$ cat config.mk
export PLATFORM = ihp-sg13g2
export DESIGN_NAME = rail_sequence_monitor
export DESIGN_NICKNAME = d
export VERILOG_FILES = /design/src/rtl/rail_sequence_monitor.sv
export SDC_FILE = /design/constraint.sdc
export NUM_CORES = 1
export LEC_CHECK = 0
export BUFFER_PORTS_ARGS = -buffer_cell sg13g2_buf_2
export CELL_PAD_IN_SITES_DETAIL_PLACEMENT = 1
export CELL_PAD_IN_SITES_GLOBAL_PLACEMENT = 2
export CORE_ASPECT_RATIO = 0.8
export CORE_MARGIN = 20
export CORE_UTILIZATION = 45
export DETAILED_ROUTE_END_ITERATION = 6
export PLACE_DENSITY_LB_ADDON = 0.1
export SLEW_MARGIN = 40
export SYNTH_ARGS = -nofsm -noshare
export SYNTH_HDL_FRONTEND = slang
export SYNTH_SLANG_ARGS = --single-unit
$ cat constraint.sdc
create_clock -name i_clk -period 4.4 [get_ports i_clk]
set_clock_uncertainty 0.15 [all_clocks]
set_input_delay 0.88 -clock i_clk [delete_from_list [all_inputs] [get_ports i_clk]]
set_output_delay 0.88 -clock i_clk [all_outputs]
set_load 0.02 [all_outputs]
$ cat src/rtl/rail_sequence_monitor.sv
// ---------------------------------------------------------------------------
// rail_sequence_monitor
//
// Power-good monitor for NUM_RAILS regulator rails. Each raw rail-good input
// is brought into the i_clk domain with a 2-FF synchroniser and then filtered
// by a per-rail debouncer. Once every filtered rail is good, the block waits
// STARTUP_DELAY cycles before asserting o_allGood. A rail lost while in GOOD
// latches a fault together with the mask of the rails that were low.
//
// Optional feature (macro RAIL_AUTO_RETRY_EN):
//   defined     - FAULT returns to WAIT by itself after RETRY_DELAY cycles
//   not defined - FAULT is held until i_fault_clear
//
// Ports:
//   i_clk          system clock
//   i_rst_n        asynchronous active-low reset
//   i_rails        raw rail-good inputs (asynchronous to i_clk)
//   i_enable       monitor enable; low forces IDLE (except from FAULT)
//   i_fault_clear  single-cycle pulse that clears a latched fault
//   o_allGood      registered, high only in GOOD
//   o_fault        registered, high only in FAULT
//   o_faultRails   rails that were low when the fault was taken (sticky)
//   o_state        IDLE=0, WAIT=1, DELAY=2, GOOD=3, FAULT=4
// ---------------------------------------------------------------------------
module rail_sequence_monitor #(
  parameter int          NUM_RAILS       = 5,
  parameter int          CNT_W           = 32,
  parameter int unsigned STARTUP_DELAY   = 32'd1000,
  parameter int          DEBOUNCE_CYCLES = 4,
  parameter int unsigned RETRY_DELAY     = 32'd100000
) (
  input  logic                 i_clk,
  input  logic                 i_rst_n,
  input  logic [NUM_RAILS-1:0] i_rails,
  input  logic                 i_enable,
  input  logic                 i_fault_clear,
  output logic                 o_allGood,
  output logic                 o_fault,
  output logic [NUM_RAILS-1:0] o_faultRails,
  output logic [2:0]           o_state
);

  typedef enum logic [2:0] {
    ST_IDLE  = 3'd0,
    ST_WAIT  = 3'd1,
    ST_DELAY = 3'd2,
    ST_GOOD  = 3'd3,
    ST_FAULT = 3'd4
  } state_t;

  logic [NUM_RAILS-1:0] sync1_q, sync2_q;
  logic [NUM_RAILS-1:0] filt_q, filt_d;
  logic                 all_ok;

  state_t               state_q, state_d;
  logic [CNT_W-1:0]     dly_cnt_q, dly_cnt_d;
  logic [NUM_RAILS-1:0] fault_rails_q, fault_rails_d;
  logic                 all_good_q, all_good_d;
  logic                 fault_q, fault_d;

  // Two-stage synchroniser on every raw rail input.
  always_ff @(posedge i_clk or negedge i_rst_n) begin
    if (!i_rst_n) begin
      sync1_q <= '0;
      sync2_q <= '0;
    end else begin
      sync1_q <= i_rails;
      sync2_q <= sync1_q;
    end
  end

  // The filtered value flips only after the synchronised value has disagreed
  // with it on DEBOUNCE_CYCLES+1 consecutive edges: the counter climbs to
  // DEBOUNCE_CYCLES, and the next disagreeing edge performs the flip. Any
  // agreeing edge restarts the count.
  generate
    if (DEBOUNCE_CYCLES == 0) begin : g_db_bypass
      always_comb filt_d = sync2_q;
    end else begin : g_db
      localparam int DbW = $clog2(DEBOUNCE_CYCLES + 1);
      for (genvar r = 0; r < NUM_RAILS; r++) begin : g_rail
        logic [DbW-1:0] cnt_q, cnt_d;
        logic           bit_d;

        always_comb begin
          cnt_d = '0;
          bit_d = filt_q[r];
          if (sync2_q[r] != filt_q[r]) begin
            if (cnt_q == DbW'(DEBOUNCE_CYCLES)) begin
              bit_d = sync2_q[r];
              cnt_d = '0;
            end else begin
              cnt_d = cnt_q + 1'b1;
            end
          end
        end

        always_ff @(posedge i_clk or negedge i_rst_n) begin
          if (!i_rst_n) cnt_q <= '0;
          else          cnt_q <= cnt_d;
        end

        assign filt_d[r] = bit_d;
      end
    end
  endgenerate

  assign all_ok = &filt_q;

`ifdef RAIL_AUTO_RETRY_EN
  logic [CNT_W-1:0] retry_cnt_q, retry_cnt_d;
  logic             retry_done;

  assign retry_done = (RETRY_DELAY == 0) ||
                      (retry_cnt_q == CNT_W'(RETRY_DELAY - 1));

  // Retry dwell counter runs only while sitting in FAULT.
  always_comb begin
    retry_cnt_d = '0;
    if (state_q == ST_FAULT && retry_cnt_q != '1) begin
      retry_cnt_d = retry_cnt_q + 1'b1;
    end
  end

  always_ff @(posedge i_clk or negedge i_rst_n) begin
    if (!i_rst_n) retry_cnt_q <= '0;
    else          retry_cnt_q <= retry_cnt_d;
  end
`endif

  // Next-state logic. Commanded shutdown (i_enable low) takes priority over
  // rail loss, so disabling the monitor never records a fault.
  always_comb begin
    state_d       = state_q;
    dly_cnt_d     = dly_cnt_q;
    fault_rails_d = fault_rails_q;

    unique case (state_q)
      ST_IDLE: begin
        dly_cnt_d = '0;
        if (i_enable) state_d = ST_WAIT;
      end

      ST_WAIT: begin
        dly_cnt_d = '0;
        if (!i_enable) begin
          state_d = ST_IDLE;
        end else if (all_ok) begin
          state_d = (STARTUP_DELAY == 0) ? ST_GOOD : ST_DELAY;
        end
      end

      ST_DELAY: begin
        if (!i_enable) begin
          state_d   = ST_IDLE;
          dly_cnt_d = '0;
        end else if (!all_ok) begin
          state_d   = ST_WAIT;
          dly_cnt_d = '0;
        end else if (dly_cnt_q == CNT_W'(STARTUP_DELAY - 1)) begin
          state_d   = ST_GOOD;
          dly_cnt_d = '0;
        end else if (dly_cnt_q != '1) begin
          dly_cnt_d = dly_cnt_q + 1'b1;
        end
      end

      ST_GOOD: begin
        dly_cnt_d = '0;
        if (!i_enable) begin
          state_d = ST_IDLE;
        end else if (!all_ok) begin
          state_d       = ST_FAULT;
          fault_rails_d = ~filt_q;
        end
      end

      ST_FAULT: begin
        dly_cnt_d = '0;
        if (i_fault_clear) begin
          state_d       = i_enable ? ST_WAIT : ST_IDLE;
          fault_rails_d = '0;
        end
`ifdef RAIL_AUTO_RETRY_EN
        else if (retry_done) begin
          state_d = ST_WAIT;
        end
`endif
      end

      default: begin
        state_d   = ST_IDLE;
        dly_cnt_d = '0;
      end
    endcase

    // A mask left over from an automatic retry is dropped on reaching GOOD.
    if (state_d == ST_GOOD) fault_rails_d = '0;
  end

  always_comb begin
    all_good_d = (state_d == ST_GOOD);
    fault_d    = (state_d == ST_FAULT);
  end

  always_ff @(posedge i_clk or negedge i_rst_n) begin
    if (!i_rst_n) begin
      filt_q        <= '0;
      state_q       <= ST_IDLE;
      dly_cnt_q     <= '0;
      fault_rails_q <= '0;
      all_good_q    <= 1'b0;
      fault_q       <= 1'b0;
    end else begin
      filt_q        <= filt_d;
      state_q       <= state_d;
      dly_cnt_q     <= dly_cnt_d;
      fault_rails_q <= fault_rails_d;
      all_good_q    <= all_good_d;
      fault_q       <= fault_d;
    end
  end

  assign o_allGood    = all_good_q;
  assign o_fault      = fault_q;
  assign o_faultRails = fault_rails_q;
  assign o_state      = state_q;

endmodule
==> results of run 1 <==
==> cells in the mapped netlist, drive strengths merged <==
master / instances / area share [%]
or3: 11 / 2.3
or2: 8 / 1.2
and4: 3 / 0.73
nor3: 17 / 2.7
nor2: 15 / 1.7
and3: 3 / 0.61
a21oi: 22 / 3.2
nor4: 13 / 2.3
nand3b: 4 / 0.82
inv: 12 / 1.0
mux2: 8 / 2.3
a21o: 2 / 0.41
nand2b: 7 / 1.0
o21ai: 30 / 4.4
xor2: 8 / 1.9
nor2b: 6 / 0.87
dfrbpq: 71 / 56
nand2: 19 / 2.2
nand3: 14 / 2.0
buf: 12 / 2.2
and2: 9 / 1.3
nand4: 14 / 2.4
xnor2: 25 / 5.8
or4: 3 / 0.70
==> stage by stage <==
step	util (%)	hold slack, ps	power [mW]
final	51.2	43.1	1.63
after global placement	47.9	34.4	1.17
after floorplan	-	33.6	1.13
after CTS	51.2	44.6	1.64
after global routing	51.2	45.8	1.69
after detailed placement	47.9	37.7	1.18
==> power breakdown <==
group	total, mW	internal, mW	switching [mW]
clock network	0.459	0.280	0.179
logic	0.137	0.0800	0.0574
registers	1.03	0.978	0.0508
==> sequential cells by signal, indices dropped and copies added, names as in the netlist <==
register	flops
o_state	2
o_fault	1
filt_q	5
dly_cnt_q	32
o_faultRails	5
sync1_q	5
o_allGood	1
sync2_q	5
g_db.g_rail.cnt_q	15
==> metal layers <==
metal	wire length [um]	global-route usage [%]	up-vias
Metal3	4830	10.2	16
Metal4	58	0	0
Metal2	5580	14.4	1163
Metal1	-	-	1345
Metal5	0	0	-
==> how the worst min path moves through the flow <==
stage                from         end
2_1_floorplan  sync1_q[0]  sync2_q[0]
3_3_place_gp   sync1_q[3]  sync2_q[3]
3_5_place_dp   sync1_q[4]  sync2_q[4]
4_1_cts        sync1_q[3]  sync2_q[3]
5_1_grt        sync1_q[4]  sync2_q[4]
6_report       sync1_q[3]  sync2_q[3]
==> cells in the final DEF, fill, tap and decap left out, drive strengths merged <==
cell / instances
nor2b: 6
nor3: 17
o21ai: 30
mux2: 8
inv: 21
and2: 9
nand4: 14
buf: 55
a21oi: 22
nor4: 13
dfrbpq: 71
xnor2: 25
nand3b: 4
or2: 8
xor2: 8
nand3: 14
and4: 3
a21o: 2
or3: 11
nand2b: 7
and3: 3
nor2: 15
or4: 3
nand2: 19
==> final cells by class <==
| class | count | area share (%) |
|---|---|---|
| Clock buffer | 17 | 5.73 |
| Inverter | 12 | 0.955 |
| Timing Repair Buffer | 38 | 4.51 |
| Clock inverter | 9 | 0.716 |
| Multi-Input combinational cell | 241 | 37.3 |
| Sequential cell | 71 | 50.8 |
==> cells by family after synthesis <==
group	after synthesis	synth area share [%]
flops	71	55.9
mux	8	2.33
simple gates	146	22.9
buf+inv	24	3.21
compound gates	54	7.98
xor+xnor	33	7.69
==> out/results.txt, run 1 <==
Status - finished, violations left
Failing checks - fanout limit
First-pass GRT wire length - 17.2 mm
CP Capture Type - register
Final cell count without fillers - 388
Hold Path Cell Cnt - 0
Core area - 13400 um2
DIE WIDTH - 172 um
Well-Tap Cells - 0
DR pass1 iterations - 4
Crit-path max cell delay - 360 ps
Crit path buf inv count - 1
Post-CTS setup buffer count - 0
DRC - 0
Final setup violation count - 0
Antenna fix cells - 0
Final Cycle Share - 45.4%
Critical Path Source - dly_cnt_q[16]
Cell family with most CP delay - simple AND/OR/NAND/NOR gates
H-Tree Depth - 4
Critical Path Source Type - register
RSZ-0062 raised after global routing - no
Final Hold Viols - 0
Die Area - 24900 um2
Pwr/cell area - 238 nW/um2
Post-cts sizing count - 0
Maximum vdd drop - 3.63 mV
Initial antenna violation count - 0
Placed inst area - 6400 um2
I/O pin total - 19
Synth Warn # - 1
Starting Density - 46.6%
Fill cell count - 864
Number of buffers created by CTS - 17
Synth Instances - 336
Initial DRC count - 96
Drt total wl - 10.5 mm
Cells on worst reg2reg path - 6
Synthesized area - 6230 um2
Seq cells post-synth - 71
Area of the multi-input gates - 2550 um2
R2r endpoint - dly_cnt_q[16]
Slew Limit Fails - 0
Drt via density - 6.51
CP cell instances - and4_1, nand4_1, nor3_2, nand3b_1, buf_1, o21ai_1
Clock slew at reported path FFs - 30 ps
Max-Cap Viols - 0
Number of global-route vias before repair - 2714
Min cycle time layout - 2000 ps
R2R Path Start - dly_cnt_q[16]
Synth unique cells - 30
DR vias - 2524
Post-synthesis sequential area ratio - 55.9%
Num rows - 27
WP depth - 6
Pre-CTS WS - 2100 ps
Area grow syn2layout - 9.88%
Worst-skew pair later-pin latency - 340 ps
Slew at the pin closest to its max-slew limit - 495 ps
Num Clock Sinks - 71
Avg Cell Area, Syn - 18.5 um2
Post-route ant nets - 0
Largest net degree at the start of global routing - 17
Slew headroom - 80.2%
Final TNS setup - 0 ps
CTS tree - built
Hold_buf cts - 0
Worst endpoint required time - 4450 ps
End of the critical path - dly_cnt_q[16]
Hold WC Path Type - register to register
Max-fanout violation count - 1
Leakage power - 407 nW
Fin area - 6840 um2
Final Wtd Congestion - 0.479
Kind of critical path - register to register
Detailed placer's ending HPWL - 7.79 mm
Ratio of cells with drive above 1 in the final layout - 10.1%
Root Driver - buf_4
Reg area - 3480 um2
Crit path DAT - 2050 ps
Fmax - 501 MHz
Wirelength per Cell - 27.0 um
Post-Syn Nets - 345
CP Max Fanout - 8
Nets - 390
Slowest CP cell - nand4_1
R2R Setup Slk - 2400 ps
Die span in y - 145 um
Final setup margin - 2400 ps
Cells after DPL - 362
Grt ovf - 0
Max clock buf depth - 2
GRT Overall Usage - 6.05%
PortBufs - 18
No activity file was read; power rests on OpenSTA's default activity.
==> run 2, diff against run 1 <==
--- a/config.mk
+++ b/config.mk
@@ -10,7 +10,7 @@
 export CELL_PAD_IN_SITES_GLOBAL_PLACEMENT = 2
 export CORE_ASPECT_RATIO = 0.8
 export CORE_MARGIN = 20
-export CORE_UTILIZATION = 45
+export CORE_UTILIZATION = 38
 export DETAILED_ROUTE_END_ITERATION = 6
 export PLACE_DENSITY_LB_ADDON = 0.1
 export SLEW_MARGIN = 40
==> constraint.sdc (replaced) <==
create_clock -name i_clk -period 1.7 [get_ports i_clk]
set_clock_uncertainty 0.15 [all_clocks]
set_input_delay 0.34 -clock i_clk [delete_from_list [all_inputs] [get_ports i_clk]]
set_output_delay 0.34 -clock i_clk [all_outputs]
set_load 0.02 [all_outputs]
==> run 2 against run 1 <==
Effect of this change:
- the flow still finishes with violations (fanout limit)
- maximum frequency up 27%
- register-to-register slack lost 2300 ps
- global-route usage down 0.26 points
- cell count rose by 7.0%
- non-clock buffer count up 27
- hold slack got worse by 0.65 ps
- die area rose by 14%
- flip-flop and latch count is the same
- via count is 4.8% higher
- critical path type unchanged
- highest routed layer unchanged
==> out/results.txt, run 2 (synthesis results as in run 1) <==
Status - finished, violations left
Failing checks - fanout limit
CP cell instances - and4_1, nand4_1, nor4_1, nand3b_1, buf_8, buf_2, o21ai_1
Crit-path max cell delay - 260 ps
Area of the multi-input gates - 2550 um2
Post-route ant nets - 0
RSZ-0062 raised after global routing - no
Reg area - 3480 um2
Max-fanout violation count - 1
Final TNS setup - 0 ps
CP Max Fanout - 8
R2R Path Start - dly_cnt_q[6]
Worst endpoint required time - 1710 ps
Die Area - 28300 um2
DR pass1 iterations - 4
Core area - 15600 um2
CP Capture Type - register
Metal3 WL - 5.50 mm
Kind of critical path - register to register
Well-Tap Cells - 0
Fill cell count - 1015
Pwr/cell area - 673 nW/um2
Final setup margin - 127 ps
Metal4 Wirelength - 68 um
First-pass GRT wire length - 18.8 mm
I/O pin total - 19
Pint - 4.17 mW
Share of power burned in registers - 52.8%
Antenna fix cells - 0
Grt ovf - 0
CTS tree - built
Critical Path Source Type - register
Initial antenna violation count - 0
Fmax - 636 MHz
DRC - 0
Slew at the pin closest to its max-slew limit - 262 ps
Most flop-heavy register - dly_cnt_q
Max clock buf depth - 2
Slowest CP cell - and4_1
Final Cycle Share - 92.5%
Drt via density - 6.37
Final setup violation count - 0
Clock slew at reported path FFs - 30 ps
Maximum vdd drop - 14.9 mV
Max-Cap Viols - 0
Final Wtd Congestion - 0.469
Num rows - 29
Number of global-route vias before repair - 2991
Nets - 417
Initial DRC count - 85
DIE WIDTH - 183 um
Largest register FFs - 32
GRT Overall Usage - 5.79%
DR vias - 2645
Ratio of cells with drive above 1 in the final layout - 12.0%
Worst hold margin - 42.5 ps
Starting Density - 39.8%
Hold WC Path Type - register to register
Area grow syn2layout - 20.5%
Clock power share - 39.9%
Post-cts sizing count - 0
Die span in y - 154 um
Slew headroom - 89.5%
Top Layer Used - Metal4
Worst hold start - sync1_q[4]
Crit path DAT - 1590 ps
Combinational fraction of design power - 7.4%
H-Tree Depth - 4
Min cycle time layout - 1570 ps
Drt total wl - 11.3 mm
Wl on Metal2 - 5.74 mm
Largest regs - dly_cnt_q x32, g_db.g_rail.cnt_q x15
Num Clock Sinks - 71
Sw Share - 17.4%
Detailed placer's ending HPWL - 8.39 mm
Pre-CTS WS - 122 ps
Slew Limit Fails - 0
Wirelength per Cell - 27.3 um
PortBufs - 18
Most frequent cells in the layout - dfrbpq_1, buf_1, o21ai_1
Worst-skew pair later-pin latency - 290 ps
Final Hold Viols - 0
Number of buffers created by CTS - 17
Switching power - 878 uW
Leakage power - 519 nW
Largest net degree at the start of global routing - 17
Root Driver - buf_8
Most common cell after layout, fill and taps aside - dfrbpq_1
Critical Path Source - dly_cnt_q[6]
==> run 2: cell count changes in the layout (fill, tap and decap cells not counted) <==
cell           change
dlygate4sd3_1      +5
buf_16            +16
buf_4              +2
buf_1             +11
buf_2              +6
buf_8             -13
==> run 2: final timing paths <==
kind                            endpoint  slack, ps  cells past startpoint
hold / removal                sync2_q[4]         40                      0
setup / recovery            dly_cnt_q[1]        130                      7
min in group asynchronous     sync1_q[1]        150                      1
max in group asynchronous  dly_cnt_q[13]        800                      3
hold reg to reg               sync2_q[4]         40                      0
setup reg to reg            dly_cnt_q[1]        130                      7
==> run 2: timing repair <==
item	in CTS	in global routing
hold endpoints to repair	5	0
hold buffers	5	0
endpoints found under the setup margin	0	1
setup buffers	0	0
==> run 2: metal layers <==
| metal | up-vias | track usage [%] |
|---|---|---|
| Metal1 | 1391 | - |
| Metal2 | 1239 | 13.6 |
| Metal3 | 15 | 9.92 |
| Metal4 | 0 | 0.0320 |
| Metal5 | - | 0 |
==> run 2: power groups by stage <==
| stage | clock network (mW) | logic, mW | registers, mW |
|---|---|---|---|
| floorplan | 0 | 0.274 | 2.66 |
| global placement | 0 | 0.362 | 2.68 |
| detailed placement | 0 | 0.368 | 2.69 |
| CTS | 2.05 | 0.378 | 2.67 |
| global route | 2.13 | 0.422 | 2.68 |
| finish | 2.01 | 0.373 | 2.67 |
==> run 2: layout make-up <==
| type | count | area share (%) |
|---|---|---|
| Sequential cell | 71 | 46.3 |
| Multi-Input combinational cell | 241 | 34.0 |
| Clock buffer | 17 | 9.98 |
| Timing Repair Buffer | 65 | 8.19 |
| Inverter | 12 | 0.870 |
| Clock inverter | 9 | 0.653 |
==> run 2: through the flow <==
step	total power [mW]	std cells	instance area [um2]	util (%)
after CTS	5.10	415	7510	48.0
after detailed placement	3.06	384	6630	42.4
after global placement	3.04	384	6630	42.4
after floorplan	2.93	336	6230	-
final	5.05	415	7510	48.0
after global routing	5.24	415	7510	48.0
==> run 2: critical path: cells and delay by family (launching register included) <==
| family | cells | cell delay (ps) |
|---|---|---|
| DFF | 1 | 240 |
| buffers and inverters | 2 | 210 |
| AOI/OAI and AO/OA | 1 | 60 |
| and+or+nand+nor | 4 | 780 |
==> run 3, diff against run 2 <==
==> constraint.sdc (replaced) <==
create_clock -name i_clk -period 1.7 [get_ports i_clk]
set_clock_uncertainty 0.15 [all_clocks]
set_input_delay 0.17 -clock i_clk [delete_from_list [all_inputs] [get_ports i_clk]]
set_output_delay 0.17 -clock i_clk [all_outputs]
set_load 0.02 [all_outputs]
==> run 3 against run 2 <==
Effect of this change:
- the run still ends with fanout limit unresolved
- cell area increased by 1.5%
- clock power hardly changed
- critical path type unchanged
- largest cell class unchanged
- global-route usage barely moved
- sequential share of layout area is 0.68 points lower
==> out/results.txt, run 3 (synthesis results as in run 1) <==
Slew Limit Fails - 0
Maximum vdd drop - 6.47 mV
Pre-CTS WS - 73.6 ps
Clock slew at reported path FFs - 30 ps
Num rows - 29
PortBufs - 18
Pwr/cell area - 665 nW/um2
Wirelength per Cell - 26.6 um
Nets - 428
GRT Overall Usage - 5.77%
H-Tree Depth - 4
Ratio of cells with drive above 1 in the final layout - 11.5%
Most common cell after layout, fill and taps aside - dfrbpq_1
Final cell count without fillers - 426
Drt total wl - 11.3 mm
CP Capture Type - register
Worst hold start - sync1_q[4]
Slew headroom - 90.6%
Core Util, Final - 48.8%
Drt via density - 6.16
Largest register FFs - 32
Final setup margin - 93.4 ps
Most flop-heavy register - dly_cnt_q
Max clock buf depth - 2
End of the critical path - dly_cnt_q[15]
Worst-skew pair later-pin latency - 290 ps
Fmax - 622 MHz
Final Cycle Share - 94.5%
Well-Tap Cells - 0
I/O pin total - 19
Slew at the pin closest to its max-slew limit - 236 ps
DR vias - 2626
Final Wtd Congestion - 0.468
Post-route ant nets - 0
Worst endpoint required time - 1710 ps
First-pass GRT wire length - 18.6 mm
Metal3 WL - 5.34 mm
R2R Setup Slk - 90 ps
Most frequent cells in the layout - dfrbpq_1, buf_1, o21ai_1
Final setup violation count - 0
Status - finished, violations left
Initial antenna violation count - 0
Die span in y - 154 um
Number of global-route vias before repair - 2914
R2R Path Start - dly_cnt_q[7]
Placed inst area - 6660 um2
Largest regs - dly_cnt_q x32, g_db.g_rail.cnt_q x15
Grt ovf - 0
Max-fanout violation count - 1
Critical Path Source - dly_cnt_q[7]
Num Clock Sinks - 71
DIE WIDTH - 183 um
Final TNS setup - 0 ps
Hold WC Path Type - register to register
Core area - 15600 um2
Cells on worst reg2reg path - 7
Fin area - 7620 um2
Cells after DPL - 391
RSZ-0062 raised after global routing - no
Critical Path Source Type - register
Final total power - 5.07 mW
Initial DRC count - 91
Die Area - 28300 um2
Failing checks - fanout limit
Leakage power - 515 nW
DRC - 0
Final Hold Viols - 0
R2r endpoint - dly_cnt_q[15]
Largest net degree at the start of global routing - 17
DR pass1 iterations - 4
Antenna fix cells - 0
Worst hold margin - 41.5 ps
Wl on Metal2 - 5.93 mm
CP Max Fanout - 7
Min cycle time layout - 1610 ps
Starting Density - 39.8%
Number of buffers created by CTS - 17
Root Driver - buf_8
CTS tree - built
Kind of critical path - register to register
Detailed placer's ending HPWL - 8.54 mm
Max-Cap Viols - 0
Area grow syn2layout - 22.3%
Crit path DAT - 1620 ps
Metal4 Wirelength - 58 um
-- run 3: what timing repair did --
| item | 4_1_cts | 5_1_grt |
|---|---|---|
| resized for setup | 0 | 2 |
| setup endpoints to repair | 0 | 15 |
| setup buffers | 0 | 1 |
| hold endpoints to repair | 11 | 0 |
| hold buffers | 8 | 0 |
-- run 3: worst max-delay path, cell delays in order (launching register included) --
cell      delay [ps]
dfrbpq_1         230
nand4_1          220
or4_1            240
nor3_2           140
nand3b_1         190
buf_2            140
buf_2            120
o21ai_1           50
-- run 3: area by class of cell --
cell class,instances,area (um2)
multi-input cells,241,2570
inverters,12,65.3
clock inverters,9,49.0
fillers,1002,8010
repair buffers,76,706
clock buffers,17,749
flip-flops and latches,71,3480
-- run 3: where the power goes --
group / internal, mW / switching, mW
registers: 2.54 / 0.124
logic: 0.224 / 0.161
clock network: 1.42 / 0.603
total: 4.18 / 0.888
-- run 3: layer usage --
layer	vias to the layer above	global-route usage, %	part of all wire (%)
Metal3	13	9.98	47
Metal2	1191	13.5	52
Metal4	0	0	0.51
Metal1	1422	-	-
Metal5	-	0	0
-- run 3: worst min path at each step --
stage,to,slack (ps),cells after the start
after floorplan,sync2_q[0],30,0
final,sync2_q[4],40,0
after detailed placement,sync2_q[4],40,0
after global placement,sync2_q[4],30,0
after global routing,sync2_q[0],50,0
after CTS,sync2_q[4],40,0
